The PDK used here is IHP SG13G2 with a modified .lib file: the timing, capacitance and power values were changed, while the .lef, .gds and wire RC files are unchanged. All results below are for the modified .lib, and differ from what the original PDK gives.

**src/rtl/wave_gen_pkg.sv**
```systemverilog
// wave_gen_pkg: shared types for the wave_gen tone generator.
//   wave_mode_t    2-bit waveform select (square, sawtooth, triangle, reserved)
//   wave_cfg_t     one complete configuration word, used for both the shadow
//                  and the active copy
//   shadow_state_t occupancy of the configuration shadow register
// The struct field widths follow cfg_cnt_w / cfg_res_w. The wave_gen
// parameters default to these values and must stay equal to them.
package wave_gen_pkg;

   localparam int cfg_cnt_w = 8;
   localparam int cfg_res_w = 8;

   typedef enum logic [1:0] {
      MODE_SQUARE = 2'd0,
      MODE_SAW    = 2'd1,
      MODE_TRI    = 2'd2,
      MODE_RSVD   = 2'd3
   } wave_mode_t;

   typedef struct packed {
      wave_mode_t           mode;
      logic [cfg_cnt_w-1:0] period;
      logic [cfg_cnt_w-1:0] duty;
      logic [cfg_res_w-1:0] step;
   } wave_cfg_t;

   typedef enum logic {
      SHD_EMPTY = 1'b0,
      SHD_FULL  = 1'b1
   } shadow_state_t;

endpackage

```
**src/rtl/wave_gen_if.sv**
```systemverilog
// wave_gen_if: configuration valid/ready channel into wave_gen.
//   cfg_valid  master -> slave  new configuration offered
//   cfg_ready  slave -> master  shadow empty, so an offer is taken this cycle
//   cfg_mode   master -> slave  waveform select
//   cfg_period master -> slave  period in clk cycles
//   cfg_duty   master -> slave  square-wave high time in clk cycles
//   cfg_step   master -> slave  ramp increment per clk
interface wave_gen_if #(
   parameter int counter_width   = 8,
   parameter int resolution_bits = 8
);
   import wave_gen_pkg::*;

   logic                       cfg_valid;
   logic                       cfg_ready;
   wave_mode_t                 cfg_mode;
   logic [counter_width-1:0]   cfg_period;
   logic [counter_width-1:0]   cfg_duty;
   logic [resolution_bits-1:0] cfg_step;

   modport master (
      output cfg_valid, cfg_mode, cfg_period, cfg_duty, cfg_step,
      input  cfg_ready
   );

   modport slave (
      input  cfg_valid, cfg_mode, cfg_period, cfg_duty, cfg_step,
      output cfg_ready
   );

endinterface

```
**src/rtl/wave_phase_counter.sv**
```systemverilog
// wave_phase_counter: phase counter for wave_gen.
//   clk, reset_n  clock and asynchronous active-low reset
//   enable        1 = advance the counter, 0 = hold
//   period        active period P; P = 0 keeps the counter parked at 0
//   restart       force cnt to 0 on the next edge (a new configuration takes effect)
//   cnt           current phase, counts 0 .. P-1
//   period_end    high during the cycle in which cnt wraps from P-1 to 0
module wave_phase_counter #(
   parameter int counter_width = 8
) (
   input  logic                     clk,
   input  logic                     reset_n,
   input  logic                     enable,
   input  logic [counter_width-1:0] period,
   input  logic                     restart,
   output logic [counter_width-1:0] cnt,
   output logic                     period_end
);

   localparam logic [counter_width-1:0] cnt_one = 1;

   logic [counter_width-1:0] cnt_q, cnt_d;
   logic                     run, wrap;

   always_comb begin
      run   = enable && (period != '0);
      wrap  = run && (cnt_q == (period - cnt_one));
      cnt_d = cnt_q;
      if (restart || (period == '0) || wrap) begin
         cnt_d = '0;
      end else if (run) begin
         cnt_d = cnt_q + cnt_one;
      end
   end

   always_ff @(posedge clk or negedge reset_n) begin
      if (!reset_n) begin
         cnt_q <= '0;
      end else begin
         cnt_q <= cnt_d;
      end
   end

   assign cnt        = cnt_q;
   assign period_end = wrap;

endmodule

```
**src/rtl/wave_gen.sv**
```systemverilog
// wave_gen: multi-mode tone generator (square with duty, sawtooth, triangle).
//   clk, reset_n  clock and asynchronous active-low reset
//   enable        1 = run, 0 = freeze phase, ramp and output
//   cfg           wave_gen_if.slave configuration channel, held in a one-deep
//                 shadow and moved into the active copy at a period boundary
//   wave_out      registered sample, resolution_bits wide
//   period_end    one-cycle pulse in the cycle the phase counter wraps
// Build option WAVE_GEN_TRIANGLE_EN: when defined, mode 2 produces a triangle.
// When it is undefined, the triangle logic is left out and mode 2 outputs 0,
// the same as the reserved mode.
//
// Shadow FSM
//   state     | meaning
//   SHD_EMPTY | no pending configuration, cfg_ready = 1
//   SHD_FULL  | configuration waiting for the next wrap (or for an idle cycle
//             | when disabled or silent), cfg_ready = 0
module wave_gen
   import wave_gen_pkg::*;
#(
   parameter int resolution_bits = cfg_res_w,
   parameter int counter_width   = cfg_cnt_w
) (
   input  logic                       clk,
   input  logic                       reset_n,
   input  logic                       enable,
   wave_gen_if.slave                  cfg,
   output logic [resolution_bits-1:0] wave_out,
   output logic                       period_end
);

   localparam logic [resolution_bits-1:0] wave_max = '1;
   localparam logic [resolution_bits:0]   amp_max  = {1'b0, wave_max};

   shadow_state_t              shd_state_q, shd_state_d;
   wave_cfg_t                  shadow_q, shadow_d;
   wave_cfg_t                  active_q, active_d;
   logic [resolution_bits:0]   amp_q, amp_d;
   logic [resolution_bits-1:0] wave_q, wave_d;

   logic [counter_width-1:0]   cnt;
   logic                       wrap;
   logic                       apply;
   logic                       use_amp;
   logic [resolution_bits:0]   step_ext, amp_sum, amp_rise;
`ifdef WAVE_GEN_TRIANGLE_EN
   logic [resolution_bits:0]   amp_fall;
   logic [counter_width-1:0]   tri_half;
`endif

   wave_phase_counter #(
      .counter_width(counter_width)
   ) u_phase (
      .clk       (clk),
      .reset_n   (reset_n),
      .enable    (enable),
      .period    (active_q.period),
      .restart   (apply),
      .cnt       (cnt),
      .period_end(wrap)
   );

   // A pending shadow goes live at a wrap while running. When the counter is
   // not advancing there is no wrap to wait for, so it goes live right away.
   assign apply = (shd_state_q == SHD_FULL) &&
                  (wrap || !enable || (active_q.period == '0));

   always_comb begin
      shd_state_d = shd_state_q;
      shadow_d    = shadow_q;
      active_d    = active_q;
      case (shd_state_q)
         SHD_EMPTY: begin
            if (cfg.cfg_valid) begin
               shadow_d.mode   = cfg.cfg_mode;
               shadow_d.period = cfg.cfg_period;
               shadow_d.duty   = cfg.cfg_duty;
               shadow_d.step   = cfg.cfg_step;
               shd_state_d     = SHD_FULL;
            end
         end
         SHD_FULL: begin
            if (apply) begin
               active_d    = shadow_q;
               shd_state_d = SHD_EMPTY;
            end
         end
         default: shd_state_d = SHD_EMPTY;
      endcase
   end

   always_comb begin
      step_ext = {1'b0, active_q.step};
      amp_sum  = amp_q + step_ext;
      amp_rise = (amp_sum > amp_max) ? amp_max : amp_sum;
`ifdef WAVE_GEN_TRIANGLE_EN
      amp_fall = (amp_q >= step_ext) ? (amp_q - step_ext) : '0;
      tri_half = active_q.period >> 1;
`endif
      amp_d   = amp_q;
      wave_d  = wave_q;
      use_amp = 1'b0;
      if (active_q.period == '0) begin
         amp_d  = '0;
         wave_d = '0;
      end else if (enable) begin
         case (active_q.mode)
            MODE_SQUARE: begin
               amp_d  = '0;
               wave_d = (cnt < active_q.duty) ? wave_max : '0;
            end
            MODE_SAW: begin
               amp_d   = wrap ? '0 : amp_rise;
               use_amp = 1'b1;
            end
`ifdef WAVE_GEN_TRIANGLE_EN
            MODE_TRI: begin
               if (wrap) begin
                  amp_d = '0;
               end else if (cnt < tri_half) begin
                  amp_d = amp_rise;
               end else begin
                  amp_d = amp_fall;
               end
               use_amp = 1'b1;
            end
`endif
            default: begin
               amp_d  = '0;
               wave_d = '0;
            end
         endcase
         // The ramp output is the updated amplitude, so the first sample of a
         // period already includes one step.
         if (use_amp) begin
            wave_d = (amp_d > amp_max) ? wave_max : amp_d[resolution_bits-1:0];
         end
      end else if (apply) begin
         amp_d = '0;
      end
   end

   always_ff @(posedge clk or negedge reset_n) begin
      if (!reset_n) begin
         shd_state_q <= SHD_EMPTY;
         shadow_q    <= '0;
         active_q    <= '0;
         amp_q       <= '0;
         wave_q      <= '0;
      end else begin
         shd_state_q <= shd_state_d;
         shadow_q    <= shadow_d;
         active_q    <= active_d;
         amp_q       <= amp_d;
         wave_q      <= wave_d;
      end
   end

   assign cfg.cfg_ready = (shd_state_q == SHD_EMPTY);
   assign wave_out      = wave_q;
   assign period_end    = wrap;

endmodule

```
**src/flat_wrapper.sv**
```systemverilog
// flat-port wrapper written by rule: the top's interface ports become plain ports
module wave_gen_flat import wave_gen_pkg::*;
#(
   parameter int resolution_bits = cfg_res_w,
   parameter int counter_width   = cfg_cnt_w
)
  (clk, reset_n, enable, wave_out, period_end, cfg_cfg_valid, cfg_cfg_mode, cfg_cfg_period, cfg_cfg_duty, cfg_cfg_step, cfg_cfg_ready);
  wave_gen_if #(.counter_width(counter_width), .resolution_bits(resolution_bits)) cfg_i ();
  input  logic clk;
  input  logic reset_n;
  input  logic enable;
  output logic [resolution_bits-1:0] wave_out;
  output logic period_end;
  input wire logic [$bits(cfg_i.cfg_valid)-1:0] cfg_cfg_valid;
  input wire logic [$bits(cfg_i.cfg_mode)-1:0] cfg_cfg_mode;
  input wire logic [$bits(cfg_i.cfg_period)-1:0] cfg_cfg_period;
  input wire logic [$bits(cfg_i.cfg_duty)-1:0] cfg_cfg_duty;
  input wire logic [$bits(cfg_i.cfg_step)-1:0] cfg_cfg_step;
  output wire logic [$bits(cfg_i.cfg_ready)-1:0] cfg_cfg_ready;
  assign cfg_i.cfg_valid = cfg_cfg_valid;
  assign cfg_i.cfg_mode = cfg_cfg_mode;
  assign cfg_i.cfg_period = cfg_cfg_period;
  assign cfg_i.cfg_duty = cfg_cfg_duty;
  assign cfg_i.cfg_step = cfg_cfg_step;
  assign cfg_cfg_ready = cfg_i.cfg_ready;
  wave_gen #(.resolution_bits(resolution_bits), .counter_width(counter_width)) u_core (.clk(clk), .reset_n(reset_n), .enable(enable), .cfg(cfg_i), .wave_out(wave_out), .period_end(period_end));
endmodule
```
**config.mk**
```make
export PLATFORM = ihp-sg13g2
export DESIGN_NAME = wave_gen_flat
export DESIGN_NICKNAME = d
export VERILOG_FILES = /design/src/rtl/wave_gen_pkg.sv /design/src/rtl/wave_gen_if.sv /design/src/rtl/wave_phase_counter.sv /design/src/rtl/wave_gen.sv /design/src/flat_wrapper.sv
export SDC_FILE = /design/constraint.sdc
export NUM_CORES = 1
export LEC_CHECK = 0
export ABC_CLOCK_PERIOD_IN_PS = 1860
export BUFFER_PORTS_ARGS = -buffer_cell sg13g2_buf_2
export CAP_MARGIN = 10
export CORE_AREA = 18 18 179 182
export DETAILED_ROUTE_END_ITERATION = 6
export DIE_AREA = 0 0 197 200
export LIB_FILES = /design/modified/sg13g2_stdcell_typ_1p20V_25C.lib
export PLACE_DENSITY = 0.49
export SLEW_MARGIN = 10
export SYNTH_ARGS = -nofsm -noshare
export SYNTH_HDL_FRONTEND = slang
export SYNTH_HIERARCHICAL = 1
export SYNTH_SLANG_ARGS = --single-unit
```
**constraint.sdc**
```tcl
create_clock -name clk -period 1.86 [get_ports clk]
set_input_delay 0.186 -clock clk [delete_from_list [all_inputs] [get_ports clk]]
set_output_delay 0.186 -clock clk [all_outputs]
set_load 0.01 [all_outputs]
```
**ihp-sg13g2_excerpts/config.mk**
```make
# Some lines of ihp-sg13g2/config.mk
# A value set with ?= is a default, which the design's own settings replace.
export DONT_USE_CELLS += \
sg13g2_lgcp_1 \
sg13g2_sighold \
sg13g2_slgcp_1 \
sg13g2_dfrbp_2
export IO_PLACER_V ?= Metal2
export IO_PLACER_H ?= Metal3
export CORE_MARGIN ?= 17.5
export PLACE_DENSITY ?= 0.65
export MIN_ROUTING_LAYER    ?= Metal2
export MAX_ROUTING_LAYER    ?= Metal5
```
**ihp-sg13g2_excerpts/tech.lef**
```lef
# Some lines of ihp-sg13g2/lef/sg13g2_tech.lef
LAYER Metal2
  TYPE ROUTING ;
  DIRECTION VERTICAL ;
  PITCH 0.48 ;
  WIDTH 0.20 ;
END Metal2
LAYER Metal3
  TYPE ROUTING ;
  DIRECTION HORIZONTAL ;
  PITCH 0.42 ;
  WIDTH 0.20 ;
END Metal3
LAYER Metal4
  TYPE ROUTING ;
  DIRECTION VERTICAL ;
  PITCH 0.48 ;
  WIDTH 0.20 ;
END Metal4
LAYER Metal5
  TYPE ROUTING ;
  DIRECTION HORIZONTAL ;
  PITCH 0.42 ;
  WIDTH 0.20 ;
END Metal5
# Some lines of ihp-sg13g2/lef/sg13g2_stdcell.lef
SITE CoreSite
  CLASS CORE ;
  SIZE 0.48 BY 3.78 ;
END CoreSite
```
**ihp-sg13g2_excerpts/setRC.tcl**
```tcl
# Some lines of ihp-sg13g2/setRC.tcl
# kohm/um and pF/um, for estimates until the routed wires are extracted.
set_layer_rc -layer Metal2 -resistance 2.53519E-03 -capacitance 1.69121E-04
set_layer_rc -layer Metal3 -resistance 1.54329E-03 -capacitance 1.82832E-04
set_layer_rc -layer Metal4 -resistance 6.31424E-04 -capacitance 1.66454E-04
set_layer_rc -layer Metal5 -resistance 6.84051E-04 -capacitance 8.57431E-05
set_wire_rc -signal -resistance 2.07259E-03 -capacitance 1.73072E-04
set_wire_rc -clock -resistance 2.48603E-03 -capacitance 1.44812E-04
```
**ihp-sg13g2_excerpts/modified/cells.lib**
```liberty
/* Modified .lib (not the original IHP SG13G2 values) */
/* An excerpt, not the whole library; the values are the modified ones that the flow read. It holds,
   for a selection of cell families, the type with the most instances after synthesis of the first
   run. Some cells of the worst setup path after layout of the first run are included. Delay tables
   are given for some arcs of that path, cut to the rows and columns near its slews and loads. Where
   several tables fit an arc's edges, the slowest sets its delay; tables that set no delay on this
   path are left out. The other tables are samples, cut to their first index points. Everything else
   is left out. */
/* /design/modified/sg13g2_stdcell_typ_1p20V_25C.lib (modified) */
library (sg13g2_stdcell_typ_1p20V_25C) {
  delay_model : table_lookup;
  capacitive_load_unit (1,pf);
  leakage_power_unit : "1pW";
  time_unit : "1ns";
  voltage_unit : "1V";
  input_threshold_pct_fall : 50;
  input_threshold_pct_rise : 50;
  nom_voltage : 1.2;
  output_threshold_pct_fall : 50;
  output_threshold_pct_rise : 50;
  slew_lower_threshold_pct_fall : 20;
  slew_lower_threshold_pct_rise : 20;
  slew_upper_threshold_pct_fall : 80;
  slew_upper_threshold_pct_rise : 80;
  power_lut_template (POWER_7x7ds1) {
    variable_1 : input_transition_time;
    variable_2 : total_output_net_capacitance;
  }
  lu_table_template (TIMING_DELAY_7x7ds1) {
    variable_1 : input_net_transition;
    variable_2 : total_output_net_capacitance;
  }
  power_lut_template (passive_POWER_7x1ds1) {
    variable_1 : input_transition_time;
  }
  cell (sg13g2_a21oi_1) {
    area : 9.072;
    cell_leakage_power : 220.941;
    pin (Y) {
      direction : "output";
      function : "!((A1*A2)+B1)";
      timing () {
        related_pin : "B1";
        timing_sense : negative_unate;
        timing_type : combinational;
        when : "(A1 * !A2)";
        cell_fall (TIMING_DELAY_7x7ds1) {
          index_1 ("0.0186, 0.0966");
          index_2 ("0.001, 0.0234");
          values ( \
            "0.0173637, 0.0579954", \
            "0.0343578, 0.0940079" \
          );
        }
      }
    }
    pin (A1) {
      direction : "input";
      capacitance : 0.00262211;
    }
    pin (A2) {
      direction : "input";
      capacitance : 0.00265306;
    }
    pin (B1) {
      direction : "input";
      capacitance : 0.00250411;
    }
  }
  cell (sg13g2_and2_1) {
    area : 9.072;
    cell_leakage_power : 177.517;
    pin (X) {
      direction : "output";
      function : "(A*B)";
      timing () {
        related_pin : "A";
        timing_sense : positive_unate;
        timing_type : combinational;
        cell_rise (TIMING_DELAY_7x7ds1) {
          index_1 ("0.0186, 0.0966, 0.174");
          index_2 ("0.001, 0.0234");
          values ( \
            "0.0623196, 0.126977", \
            "0.092578, 0.15815", \
            "0.112434, 0.178783" \
          );
        }
      }
    }
    pin (A) {
      direction : "input";
      capacitance : 0.00221203;
    }
    pin (B) {
      direction : "input";
      capacitance : 0.00220642;
    }
  }
  cell (sg13g2_buf_1) {
    area : 7.2576;
    pin (X) {
      direction : "output";
      function : "A";
      timing () {
        related_pin : "A";
        timing_sense : positive_unate;
        timing_type : combinational;
        cell_rise (TIMING_DELAY_7x7ds1) {
          index_1 ("0.0966, 0.174, 0.3294");
          index_2 ("0.039, 0.0648");
          values ( \
            "0.214091, 0.293806", \
            "0.237921, 0.31777", \
            "0.273266, 0.352755" \
          );
        }
      }
    }
    pin (A) {
      direction : "input";
      capacitance : 0.00201442;
    }
  }
  cell (sg13g2_buf_2) {
    area : 9.072;
    cell_leakage_power : 366.721;
    pin (X) {
      direction : "output";
      function : "A";
    }
    pin (A) {
      direction : "input";
      capacitance : 0.00233114;
    }
  }
  cell (sg13g2_dfrbpq_1) {
    area : 48.9888;
    cell_leakage_power : 908.718;
    pin (Q) {
      direction : "output";
      function : "IQ";
      timing () {
        related_pin : "CLK";
        timing_sense : non_unate;
        timing_type : rising_edge;
        cell_rise (TIMING_DELAY_7x7ds1) {
          index_1 ("0.0186, 0.0966");
          index_2 ("0.001, 0.0234");
          values ( \
            "0.164128, 0.232634", \
            "0.203577, 0.272687" \
          );
        }
      }
    }
    pin (CLK) {
      direction : "input";
      capacitance : 0.00216035;
      internal_power () {
        rise_power (passive_POWER_7x1ds1) {
          index_1 ("0.0186, 0.0966, 0.174");
          values ( \
            "0.00751182, 0.00724914, 0.00726709" \
          );
        }
      }
    }
    pin (D) {
      direction : "input";
      capacitance : 0.0011073;
    }
    pin (RESET_B) {
      direction : "input";
      capacitance : 0.00396759;
    }
    ff (IQ,IQN) {
      clear : "RESET_B'";
      clocked_on : "CLK";
      next_state : "D";
    }
  }
  cell (sg13g2_inv_1) {
    area : 5.4432;
    cell_leakage_power : 127.266;
    pin (Y) {
      direction : "output";
      function : "!(A)";
      timing () {
        related_pin : "A";
        timing_sense : negative_unate;
        timing_type : combinational;
        cell_rise (TIMING_DELAY_7x7ds1) {
          index_1 ("0.0186, 0.0966");
          index_2 ("0.001, 0.0234, 0.039");
          values ( \
            "0.0168631, 0.0696155, 0.105072", \
            "0.0326634, 0.104451, 0.14132" \
          );
        }
      }
    }
    pin (A) {
      direction : "input";
      capacitance : 0.00243733;
    }
  }
  cell (sg13g2_mux2_1) {
    area : 18.144;
    cell_leakage_power : 433.557;
    pin (X) {
      direction : "output";
      function : "(!S*A0)+(S*A1)";
      timing () {
        related_pin : "S";
        timing_sense : negative_unate;
        timing_type : combinational;
        when : "(A0 * !A1)";
        cell_fall (TIMING_DELAY_7x7ds1) {
          index_1 ("0.0186, 0.0966, 0.174, 0.3294");
          index_2 ("0.001, 0.0234");
          values ( \
            "0.135835, 0.20059", \
            "0.168552, 0.233237", \
            "0.189401, 0.25397", \
            "0.219306, 0.283968" \
          );
        }
      }
      internal_power () {
        related_pin : "S";
        rise_power (POWER_7x7ds1) {
          index_1 ("0.0186, 0.0966, 0.174");
          index_2 ("0.001, 0.0234, 0.039");
          values ( \
            "0.00753372, 0.00784962, 0.00787244", \
            "0.00745791, 0.00775779, 0.00780626", \
            "0.00743201, 0.00767313, 0.00772425" \
          );
        }
      }
    }
    pin (A0) {
      direction : "input";
      capacitance : 0.00233566;
    }
    pin (A1) {
      direction : "input";
      capacitance : 0.00242307;
    }
    pin (S) {
      direction : "input";
      capacitance : 0.00424226;
    }
  }
  cell (sg13g2_nand2_1) {
    area : 7.2576;
    cell_leakage_power : 95.0574;
    pin (Y) {
      direction : "output";
      function : "!(A*B)";
      internal_power () {
        related_pin : "B";
        rise_power (POWER_7x7ds1) {
          index_1 ("0.0186, 0.0966, 0.174");
          index_2 ("0.001, 0.0234, 0.039");
          values ( \
            "0.00193733, 0.00208386, 0.00205935", \
            "0.00178582, 0.00194866, 0.00195382", \
            "0.00190137, 0.00188742, 0.00192427" \
          );
        }
      }
    }
    pin (A) {
      direction : "input";
      capacitance : 0.00271277;
    }
    pin (B) {
      direction : "input";
      capacitance : 0.00279943;
    }
  }
  cell (sg13g2_nand2b_1) {
    area : 9.072;
    pin (Y) {
      direction : "output";
      function : "!(!A_N*B)";
      timing () {
        related_pin : "A_N";
        timing_sense : positive_unate;
        timing_type : combinational;
        cell_rise (TIMING_DELAY_7x7ds1) {
          index_1 ("0.0966, 0.174");
          index_2 ("0.001, 0.0234");
          values ( \
            "0.0786058, 0.139366", \
            "0.097957, 0.159273" \
          );
        }
      }
    }
    pin (A_N) {
      direction : "input";
      capacitance : 0.00210765;
    }
    pin (B) {
      direction : "input";
      capacitance : 0.00284385;
    }
  }
  cell (sg13g2_nor2_1) {
    area : 7.2576;
    pin (Y) {
      direction : "output";
      function : "!(A+B)";
      timing () {
        related_pin : "B";
        timing_sense : negative_unate;
        timing_type : combinational;
        cell_rise (TIMING_DELAY_7x7ds1) {
          index_1 ("0.0186, 0.0966, 0.174");
          index_2 ("0.0234, 0.039");
          values ( \
            "0.10073, 0.154786", \
            "0.121913, 0.176029", \
            "0.141869, 0.196757" \
          );
        }
      }
    }
    pin (A) {
      direction : "input";
      capacitance : 0.00228051;
    }
    pin (B) {
      direction : "input";
      capacitance : 0.00218929;
    }
  }
  cell (sg13g2_nor3_1) {
    area : 9.072;
    cell_leakage_power : 171.151;
    pin (Y) {
      direction : "output";
      function : "!(A+B+C)";
    }
    pin (A) {
      direction : "input";
      capacitance : 0.00225823;
    }
    pin (B) {
      direction : "input";
      capacitance : 0.00226669;
    }
    pin (C) {
      direction : "input";
      capacitance : 0.00217407;
    }
  }
  cell (sg13g2_o21ai_1) {
    area : 9.072;
    cell_leakage_power : 264.678;
    pin (Y) {
      direction : "output";
      function : "!((A1+A2)*B1)";
      timing () {
        related_pin : "A1";
        timing_sense : negative_unate;
        timing_type : combinational;
        cell_rise (TIMING_DELAY_7x7ds1) {
          index_1 ("0.0186, 0.0966, 0.174");
          index_2 ("0.001, 0.0234, 0.039");
          values ( \
            "0.043447, 0.145358, 0.21514", \
            "0.0619764, 0.166421, 0.236387", \
            "0.0740246, 0.184447, 0.254669" \
          );
        }
      }
    }
    pin (A1) {
      direction : "input";
      capacitance : 0.00262981;
    }
    pin (A2) {
      direction : "input";
      capacitance : 0.00260567;
    }
    pin (B1) {
      direction : "input";
      capacitance : 0.00250351;
    }
  }
  cell (sg13g2_or2_1) {
    area : 9.072;
    cell_leakage_power : 220.598;
    pin (X) {
      direction : "output";
      function : "(A+B)";
      timing () {
        related_pin : "A";
        timing_sense : positive_unate;
        timing_type : combinational;
        cell_rise (TIMING_DELAY_7x7ds1) {
          index_1 ("0.0186, 0.0966");
          index_2 ("0.001, 0.0234, 0.039");
          values ( \
            "0.0400204, 0.0868621, 0.1177", \
            "0.0664066, 0.11362, 0.144495" \
          );
        }
      }
    }
    pin (A) {
      direction : "input";
      capacitance : 0.00199969;
    }
    pin (B) {
      direction : "input";
      capacitance : 0.00186067;
    }
  }
  cell (sg13g2_xor2_1) {
    area : 14.5152;
    cell_leakage_power : 236.566;
    pin (X) {
      direction : "output";
      function : "(A^B)";
      timing () {
        related_pin : "A";
        timing_sense : non_unate;
        timing_type : combinational;
        cell_rise (TIMING_DELAY_7x7ds1) {
          index_1 ("0.0186, 0.0966, 0.174");
          index_2 ("0.001, 0.0234, 0.039");
          values ( \
            "0.0393466, 0.127747, 0.188292", \
            "0.0585175, 0.149924, 0.210666", \
            "0.0702495, 0.168592, 0.229843" \
          );
        }
      }
    }
    pin (A) {
      direction : "input";
      capacitance : 0.00413659;
    }
    pin (B) {
      direction : "input";
      capacitance : 0.00369764;
    }
  }
}
```
The following results are with the modified .lib, not the original.
Use of the excerpt's cells after synthesis of the first run
{ "synth_cell_usage": {"columns": ["cell_type", "n", "area_um2"], "rows": [
  ["dfrbpq_1", 77, 3772.1],
  ["mux2_1", 51, 925.3],
  ["nand2_1", 31, 225.0],
  ["o21ai_1", 16, 145.2],
  ["xor2_1", 14, 203.2],
  ["nand2b_1", 12, 108.9],
  ["nor3_1", 12, 108.9],
  ["nor2_1", 12, 87.1],
  ["a21oi_1", 10, 90.7],
  ["and2_1", 7, 63.5],
  ["buf_2", 7, 63.5],
  ["inv_1", 7, 38.1],
  ["or2_1", 4, 36.3],
  ["buf_1", 1, 7.3],
  ["types not in the excerpt (19)", 78, 995.8],
  ["all cells", 339, 6870.9]
]} }

Slew, load and delay along the final worst setup path of the first run
Loads are pin plus wire capacitance. Wire resistance can move a delay away from a plain table lookup.
{ "layout_launch": {"path_type": "flip-flop to flip-flop", "launch_clk_at_ns": 0.3155} }
{ "layout_path_arcs": {"columns": ["cell_type", "pins", "edge_in_out", "input_wire_delay_ns", "in_slew_ns", "load_pF", "arc_delay_ns"], "rows": [
  ["dfrbpq_1", "CLK to Q", "rise to rise", 0.0000, 0.0313, 0.0230, 0.2377],
  ["nand2b_2", "A_N to Y", "rise to rise", 0.0004, 0.1047, 0.0083, 0.1114],
  ["mux2_1", "S to X", "rise to fall", 0.0001, 0.0345, 0.0045, 0.1526],
  ["mux2_1", "A0 to X", "fall to fall", 0.0000, 0.0386, 0.0058, 0.1189],
  ["nor4_2", "D to Y", "fall to rise", 0.0001, 0.0415, 0.0149, 0.0923],
  ["nand2b_1", "A_N to Y", "rise to rise", 0.0001, 0.1084, 0.0037, 0.0888],
  ["a21oi_1", "B1 to Y", "rise to fall", 0.0000, 0.0383, 0.0025, 0.0248],
  ["nor2_1", "B to Y", "fall to rise", 0.0000, 0.0400, 0.0361, 0.1504],
  ["buf_1", "A to X", "rise to rise", 0.0004, 0.1838, 0.0424, 0.2502],
  ["mux2_1", "S to X", "rise to fall", 0.0008, 0.1977, 0.0026, 0.1985]
]} }
{ "layout_capture": {"arrival_ns": 1.7430, "required_ns": 2.0524, "slack_ns": 0.3094} }

The following results are with the modified .lib, not the original.
==> results of run 1 <==
[through the flow]
step / hold slack (ns) / instance area, sq um / std cells / worst slack, ns / power (W)
after detailed placement: 0.280 / 7320 / 394 / 0.314 / 0.00378
after CTS: 0.0309 / 8100 / 414 / 0.282 / 0.00519
after global routing: 0.0158 / 8100 / 414 / 0.182 / 0.00547
after global placement: 0.273 / 7320 / 394 / 0.344 / 0.00375
after floorplan: 0.249 / 6870 / 339 / 0.515 / 0.00336
final: 0.0403 / 8100 / 414 / 0.309 / 0.00512
[state kept, by name, summed over array words and instances, names as in the netlist]
register            flops
u_core/wave_out         8
u_core/shadow_q        26
u_core/amp_q            8
u_core/u_phase/cnt      8
u_core/active_q        26
u_core/shd_state_q      1
[synthesized netlist by cell type (all sizes together) (9+ instances only)]
| library cell | count | area (sq um) |
|---|---|---|
| dfrbpq | 77 | 3770 |
| mux2 | 52 | 945 |
| nand2 | 32 | 236 |
| o21ai | 16 | 145 |
| xor2 | 14 | 203 |
| nand2b | 13 | 123 |
| a21oi | 12 | 120 |
| nor2 | 12 | 87.1 |
| nor3 | 12 | 109 |
| xnor2 | 11 | 160 |
| nor2b | 10 | 90.7 |
| a221oi | 9 | 131 |
| buf | 9 | 85.3 |
[tightest hold or removal path: cells and delay by family]
family	cells	cell delay, ns
buffers and inverters	2	0.09
AOI/OAI and AO/OA	1	0.04
[cells by family after synthesis]
family                 Yosys count  synth area share
AND/OR/NAND/NOR                117             0.159
AO/OA/AOI/OAI                   52            0.0837
flip-flops                      77             0.549
buffers and inverters           16            0.0180
multiplexers                    52             0.138
XOR/XNOR                        25            0.0528
[cell usage in the layout, fill, tap and decap left out]
cell type / synthesis / final
a21o_1: 7 / 7
a21o_2: 1 / 1
a21oi_1: 10 / 10
a21oi_2: 2 / 2
a221oi_1: 9 / 9
a22oi_1: 7 / 7
and2_1: 7 / 7
and3_1: 3 / 3
and4_1: 1 / 1
buf_1: 1 / 24
buf_16: 0 / 16
buf_2: 7 / 43
buf_8: 0 / 1
dfrbpq_1: 77 / 77
inv_1: 7 / 7
mux2_1: 51 / 51
mux2_2: 1 / 1
nand2_1: 31 / 31
nand2_2: 1 / 1
nand2b_1: 12 / 12
nand2b_2: 1 / 1
nand3_1: 8 / 8
nand3b_1: 4 / 4
nand4_1: 4 / 4
nor2_1: 12 / 12
nor2b_1: 10 / 10
nor3_1: 12 / 12
nor4_1: 1 / 1
nor4_2: 4 / 4
o21ai_1: 16 / 16
or2_1: 4 / 4
or4_1: 2 / 2
xnor2_1: 11 / 11
xor2_1: 14 / 14
[report_power, final]
part	switching, W	internal [W]
clock	0.000485	0.000895
combinational	0.000563	0.000644
sequential	0.000372	0.00216
total	0.00142	0.00370
[final cells by class]
class | instances | area [sq um] | area share
repair buffers | 64 | 537 | 0.0663
flip-flops and latches | 77 | 3770 | 0.466
clock buffers | 20 | 777 | 0.0959
inverters | 7 | 38.1 | 0.00470
multi-input cells | 246 | 2980 | 0.367
[per-layer routing]
| layer | GRT usage | share of wire |
|---|---|---|
| Metal2 | 0.110 | 0.52 |
| Metal3 | 0.0703 | 0.47 |
| Metal4 | 0 | 0.013 |
| Metal5 | 0 | 0 |
[worst max path at each step]
stage                          start               endpoint  slack (ns)  cells past startpoint
2_1_floorplan  u_core/u_phase/cnt[7]     u_core/active_q[8]        0.52                      9
3_3_place_gp   u_core/u_phase/cnt[7]  u_core/u_phase/cnt[7]        0.34                     11
3_5_place_dp   u_core/u_phase/cnt[7]     u_core/active_q[4]        0.31                      9
4_1_cts        u_core/u_phase/cnt[7]     u_core/active_q[1]        0.28                      9
5_1_grt        u_core/u_phase/cnt[7]  u_core/u_phase/cnt[5]        0.18                     11
6_report       u_core/u_phase/cnt[7]     u_core/active_q[1]        0.31                      9
==> summary.md, run 1 <==
| Metric | Value |
|---|---|
| Filler instances | `1678` |
| Distinct cells, synth | `33` |
| Total CTS buffers | `17` |
| Layout Utilization | `0.311` |
| RSZ-0062 raised after global routing | `false` |
| Synth Area per Inst | `20.3 sq um` |
| Layout area overhead | `17.9%` |
| Post-route minimum period | `1.55 ns` |
| Ant. Diodes | `0` |
| Max-fanout violation count | `1` |
| Final Routed Wirelength | `roughly 12000 um` |
| DRC violations left | `0` |
| Clock sink count | `77` |
| Wire per inst | `29.2 um` |
| All-Layer GR Usage | `0.0438` |
| CTS Hold Buffers Added | `0` |
| CP Cell Sequence | `nand2b_2 -> mux2_1 -> mux2_1 -> nor4_2 -> nand2b_1 -> a21oi_1 -> nor2_1 -> buf_1 -> mux2_1` |
| Yosys warnings | `5` |
| Leakage | `~1800 nW` |
| Postcts setup bufs | `0` |
| Htree depth | `4` |
| First-pass DRT Iterations | `4` |
| Final Setup Violations | `0` |
| R2R setup slack | `0.31 ns` |
| Critical Path Max Stage Delay | `0.25 ns` |
| Crit-path max FO | `8` |
| Worst EP required | `2.05 ns` |
| Die area | `between 30000 and 40000 sq um` |
| Post_cts resized | `0` |
| CP dominant cell by count | `mux2_1` |
| R2r startpoint | `u_core/u_phase/cnt[7]` |
| Critical path's slowest cell | `buf_1` |
| Outcome | `complete, but fails checks` |
| Via/cell ratio | `6.44` |
| Metal3 wire length | `~5600 um` |
| Metal4 WL | `156 um` |
| Register area share after synthesis | `0.549` |
| Share of layout cells above drive strength 1 | `0.169` |
| Fin nets | `443` |
| Mapped Nets | `369` |
| Clock Tree Buf Depth | `2` |
| Clock latency on the worst-skew pair | `around 0.32 ns` |
| DR vias | `between 2000 and 3000` |
| Detail Placement HPWL | `between 9000 and 10000 um` |
| Placeable Area | `about 26000 sq um` |
| Max_cap viols | `0` |
| Worst slew pin tran | `0.225 ns` |
| Vias in the first global route | `2867` |
| Setup CP Type | `reg2reg` |
| Die Span X | `197 um` |
| Count of port buffers added during placement | `39` |
| Reg2Reg Depth | `9` |
| First-pass GRT wire length | `19100 um` |
| Min-Delay Endpoint | `u_core/shd_state_q` |
| Largest delay share family, worst path | `multiplexers` |
| Seq cells post-synth | `77` |
| Hold Vio Cnt, Final | `0` |
| Hold path cells | `3` |
| Synthesized instance count | `339` |
| Power Density | `633 nW/um^2` |
| Worst Path Arrival | `1.74 ns` |
| Initial Util | `0.264` |
| Initial antenna violation count | `0` |
| Critical Path Start Type | `register` |
| Main synth FF type | `dfrbpq_1` |
| CTS Root Cell | `buf_8` |
| Tapcells | `0` |
| Max VDD drop | `3.85 mV` |
| Period utilisation layout | `0.834` |
| Rel. slew slack | `0.910` |
| Final ANT Viol Nets | `0` |
| RePlAce Congestion | `between 0.4 and 0.5` |
| Clk slew on worst S/H paths | `0.03 ns` |
| Ports | `40` |
| CP bufs+invs | `1` |
| Capturing point of the worst reg2reg path | `u_core/active_q[1]` |
| Crit. End Element | `register` |
| # rows | `43` |
| Max Fclk | `645 MHz` |
| GR Overflow Total | `0` |
| Failing checks | `fanout limit` |
| Setup TNS | `0 ns` |
| Fin. max-slew vios | `0` |
| Worst Hold Class | `in2reg` |
| Final Skew | `0.00416 ns` |
| Mapped cell area | `6870 sq um` |
| TritonCTS clock tree | `done` |
| Detailed Route Iter0 Violations | `106` |
| Pin count of the biggest net entering global routing | `17` |
| Hold path start | `cfg_cfg_valid` |
| Wire length on Metal2 | `6310 um` |
| Chip height | `200 um` |
Power figures use the tool's default switching activity.
==> run 2: changes to the inputs <==
--- a/config.mk
+++ b/config.mk
@@ -5,12 +5,13 @@
 export SDC_FILE = /design/constraint.sdc
 export NUM_CORES = 1
 export LEC_CHECK = 0
-export ABC_CLOCK_PERIOD_IN_PS = 1860
+export ABC_AREA = 1
+export ABC_CLOCK_PERIOD_IN_PS = 1600
 export BUFFER_PORTS_ARGS = -buffer_cell sg13g2_buf_2
 export CAP_MARGIN = 10
-export CORE_AREA = 18 18 179 182
+export CORE_AREA = 18 18 180 183
 export DETAILED_ROUTE_END_ITERATION = 6
-export DIE_AREA = 0 0 197 200
+export DIE_AREA = 0 0 198 201
 export LIB_FILES = /design/modified/sg13g2_stdcell_typ_1p20V_25C.lib
 export PLACE_DENSITY = 0.49
 export SLEW_MARGIN = 10
==> constraint.sdc (replaced) <==
create_clock -name clk -period 1.6 [get_ports clk]
set_input_delay 0.16 -clock clk [delete_from_list [all_inputs] [get_ports clk]]
set_output_delay 0.16 -clock clk [all_outputs]
set_load 0.01 [all_outputs]
The following results are with the modified .lib, not the original.
==> summary.md, run 2 <==
| Metric | Value |
|---|---|
| Main synth FF type | `dfrbpq_1 (unchanged)` |
| Mapped Nets | `430 (was 369)` |
| CTS Root Cell | `buf_8 (unchanged)` |
| Final Skew | `0.0100 ns (was 0.00416 ns)` |
| Count of port buffers added during placement | `39 (unchanged)` |
| Hold Vio Cnt, Final | `0 (unchanged)` |
| Yosys warnings | `5 (unchanged)` |
| CP Cell Sequence | `nor3_2 -> inv_2 -> nor3_1 -> nor2b_1 -> nor2_1 -> nor2_1 -> nor3_1 -> o21ai_1 -> nor2_2 -> nor2_1 -> nor2_2 -> buf_1 -> buf_1 -> a21o_1 (was nand2b_2 -> mux2_1 -> mux2_1 -> nor4_2 -> nand2b_1 -> a21oi_1 -> nor2_1 -> buf_1 -> mux2_1)` |
| # rows | `43 (unchanged)` |
| All-Layer GR Usage | `0.0411 (was 0.0438)` |
| Worst Path Arrival | `1.49 ns (was 1.74 ns)` |
| Biggest regs | `u_core/active_q (26), u_core/shadow_q (26) (unchanged)` |
| Clock Tree Buf Depth | `2 (unchanged)` |
| Final Power | `0.00547 W (was 0.00512 W)` |
| Share of layout cells above drive strength 1 | `0.181 (was 0.169)` |
| Layout area overhead | `20.9% (was 17.9%)` |
| Final ANT Viol Nets | `0 (unchanged)` |
| Critical Path Max Stage Delay | `0.23 ns (was 0.25 ns)` |
| Die area | `39800 sq um (was 39400 sq um)` |
| Period utilisation layout | `0.815 (was 0.834)` |
| Placeable Area | `26300 sq um (was 26100 sq um)` |
| Setup CP Type | `reg2reg (unchanged)` |
| Max Fclk | `767 MHz (was 645 MHz)` |
| Outcome | `complete, but fails checks (unchanged)` |
| Max VDD drop | `22.0 mV (was 3.85 mV)` |
| First-pass DRT Iterations | `4 (unchanged)` |
| Tapcells | `0 (unchanged)` |
| GR Overflow Total | `0 (unchanged)` |
| Synth top area share | `0.545 (was 0.549)` |
| Pin count of the biggest net entering global routing | `17 (unchanged)` |
| Via/cell ratio | `5.47 (was 6.44)` |
| Wire per inst | `23.0 um (was 29.2 um)` |
| R2R setup slack | `0.30 ns (was 0.31 ns)` |
| CP dominant cell by count | `nor2_1 (was mux2_1)` |
| RePlAce Congestion | `0.469 (was 0.478)` |
| Layout Utilization | `0.318 (was 0.311)` |
| Fin. max-slew vios | `0 (unchanged)` |
| Rel. slew slack | `0.887 (was 0.910)` |
| Critical path's slowest cell | `dfrbpq_1 (was buf_1)` |
| Placed Area | `7400 sq um (was 7320 sq um)` |
| Crit-path max FO | `8 (unchanged)` |
| RSZ-0062 raised after global routing | `false (unchanged)` |
| Cells after DPL | `460 (was 394)` |
| DRC violations left | `0 (unchanged)` |
| Worst EP required | `1.79 ns (was 2.05 ns)` |
| Die Span X | `198 um (was 197 um)` |
| Non-filler cells, final | `492 (was 414)` |
| Post_cts resized | `0 (unchanged)` |
| Synthesized instance count | `400 (was 339)` |
| Mapped cell area | `6930 sq um (was 6870 sq um)` |
| Fin nets | `521 (was 443)` |
| CP bufs+invs | `3 (was 1)` |
| TritonCTS clock tree | `done (unchanged)` |
| Failing checks | `fanout limit (unchanged)` |
| Detailed Route Iter0 Violations | `80 (was 106)` |
| Worst slew pin tran | `0.282 ns (was 0.225 ns)` |
| Critical Path Start Type | `register (unchanged)` |
| Vias in the first global route | `2903 (was 2867)` |
| Hold path cells | `3 (unchanged)` |
| Power Density | `654 nW/um^2 (was 633 nW/um^2)` |
| Capturing point of the worst reg2reg path | `u_core/active_q[24] (was u_core/active_q[1])` |
| Initial Util | `0.263 (was 0.264)` |
| Hold path start | `cfg_cfg_valid (unchanged)` |
| Clock sink count | `77 (unchanged)` |
| Ports | `40 (unchanged)` |
| Final Routed Wirelength | `11300 um (was 12100 um)` |
| Htree depth | `4 (unchanged)` |
| Synth Area per Inst | `17.3 sq um (was 20.3 sq um)` |
| Total CTS buffers | `17 (unchanged)` |
| Commonest cells in the netlist | `dfrbpq_1, nor2_1, inv_1 (was dfrbpq_1, mux2_1, nand2_1)` |
| Clock latency on the worst-skew pair | `0.32 ns (about the same)` |
| Area contributors post-synth | `dfrbpq_1, mux2_1, nor2_1 (was dfrbpq_1, mux2_1, nand2_1)` |
| Chip height | `201 um (was 200 um)` |
| Worst Hold Class | `in2reg (unchanged)` |
| Count leader, synth | `dfrbpq_1 (unchanged)` |
| Commonest non-fill, non-tap cells in the layout | `dfrbpq_1, nor2_1, inv_1, buf_2 (was dfrbpq_1, mux2_1, buf_2, nand2_1, buf_1)` |
| Cell area after layout | `8370 sq um (was 8100 sq um)` |
| Clk slew on worst S/H paths | `0.03 ns (about the same)` |
| Largest delay share family, worst path | `simple AND/OR/NAND/NOR gates (was multiplexers)` |
| Leakage | `1830 nW (was 1840 nW)` |
| Max_cap viols | `0 (unchanged)` |
| Final Setup Violations | `0 (unchanged)` |
| DR vias | `2691 (was 2668)` |
| Max-fanout violation count | `1 (unchanged)` |
| Reg2Reg Depth | `14 (was 9)` |
| Most common cell after layout, fill and taps aside | `dfrbpq_1 (unchanged)` |
| Setup TNS | `0 ns (unchanged)` |
| Min-Delay Endpoint | `u_core/shd_state_q (unchanged)` |
| Register area share after synthesis | `0.545 (was 0.549)` |
| Distinct cells, synth | `25 (was 33)` |
| First-pass GRT wire length | `18100 um (was 19100 um)` |
| Crit. End Element | `register (unchanged)` |
| Seq cells post-synth | `77 (unchanged)` |
| Filler instances | `1740 (was 1678)` |
| Initial antenna violation count | `0 (unchanged)` |
| Ant. Diodes | `0 (unchanged)` |
| Detail Placement HPWL | `8910 um (was 9290 um)` |
| R2r startpoint | `u_core/active_q[17] (was u_core/u_phase/cnt[7])` |
| Post-route minimum period | `1.30 ns (was 1.55 ns)` |
| Leading area contributor after synthesis | `dfrbpq_1 (unchanged)` |
-- run 2: cell types whose count changed after synthesis, moves of 11 or more --
cell	before	now
inv_1	7	47
nand2b_1	12	1
nor2_1	12	62
nor2b_1	10	29
o21ai_1	16	29
mux2_1	51	25
-- run 2: power breakdown --
| part | switching, W | internal [W] |
|---|---|---|
| registers | 0.000276 | 0.00238 |
| clock network | 0.000540 | 0.00104 |
| logic | 0.000614 | 0.000619 |
-- run 2: tightest hold or removal path: stages --
cell and delay [ns]:
buf_2 0.07, inv_1 0.05, a21oi_1 0.05
-- run 2: per-layer routing --
metal   track usage  vias to the layer above  share of wire  routed length, um
Metal5            0                        -              0                  0
Metal4            0                        0         0.0034                 39
Metal3       0.0664                       13           0.45               5040
Metal2        0.102                     1145           0.55               6240
Metal1            -                     1533              -                  -
-- run 2: kinds of logic after synthesis --
family | Yosys count | share of synthesized area
AOI/OAI and AO/OA | 51 | 0.0694
DFF | 77 | 0.545
buffers and inverters | 59 | 0.0576
and+or+nand+nor | 163 | 0.210
muxes | 25 | 0.0655
xor gates and xnor gates | 25 | 0.0524
-- run 2: worst max-delay path by stage --
stage / start / endpoint / slack (ns) / depth (start not counted)
floorplan: u_core/active_q[17] / u_core/active_q[17] / 0.45 / 14
global route: u_core/active_q[17] / u_core/active_q[24] / 0.10 / 14
CTS: u_core/active_q[16] / period_end / 0.28 / 10
finish: u_core/active_q[17] / u_core/active_q[24] / 0.30 / 14
global placement: u_core/active_q[17] / u_core/active_q[4] / 0.34 / 14
detailed placement: u_core/active_q[17] / u_core/active_q[24] / 0.31 / 14
-- run 2: repair_timing --
action	4_1_cts	5_1_grt
setup buffers	0	0
hold buffers	12	0
hold endpoints to repair	12	0
-- run 2: layout make-up --
class / count / area [sq um] / share of cell area
multi-input combinational: 264 / 2750 / 0.329
clock buffer: 20 / 777 / 0.0928
sequential: 77 / 3770 / 0.451
inverter: 49 / 270 / 0.0323
timing repair buffer: 82 / 798 / 0.0954
-- run 2: per-stage QoR --
stage / setup slack [ns] / hold WS, ns
5_1_grt: 0.101 / 0.00696
3_5_place_dp: 0.308 / 0.267
4_1_cts: 0.275 / 0.00723
2_1_floorplan: 0.448 / 0.241
3_3_place_gp: 0.338 / 0.267
6_report: 0.296 / 0.0379
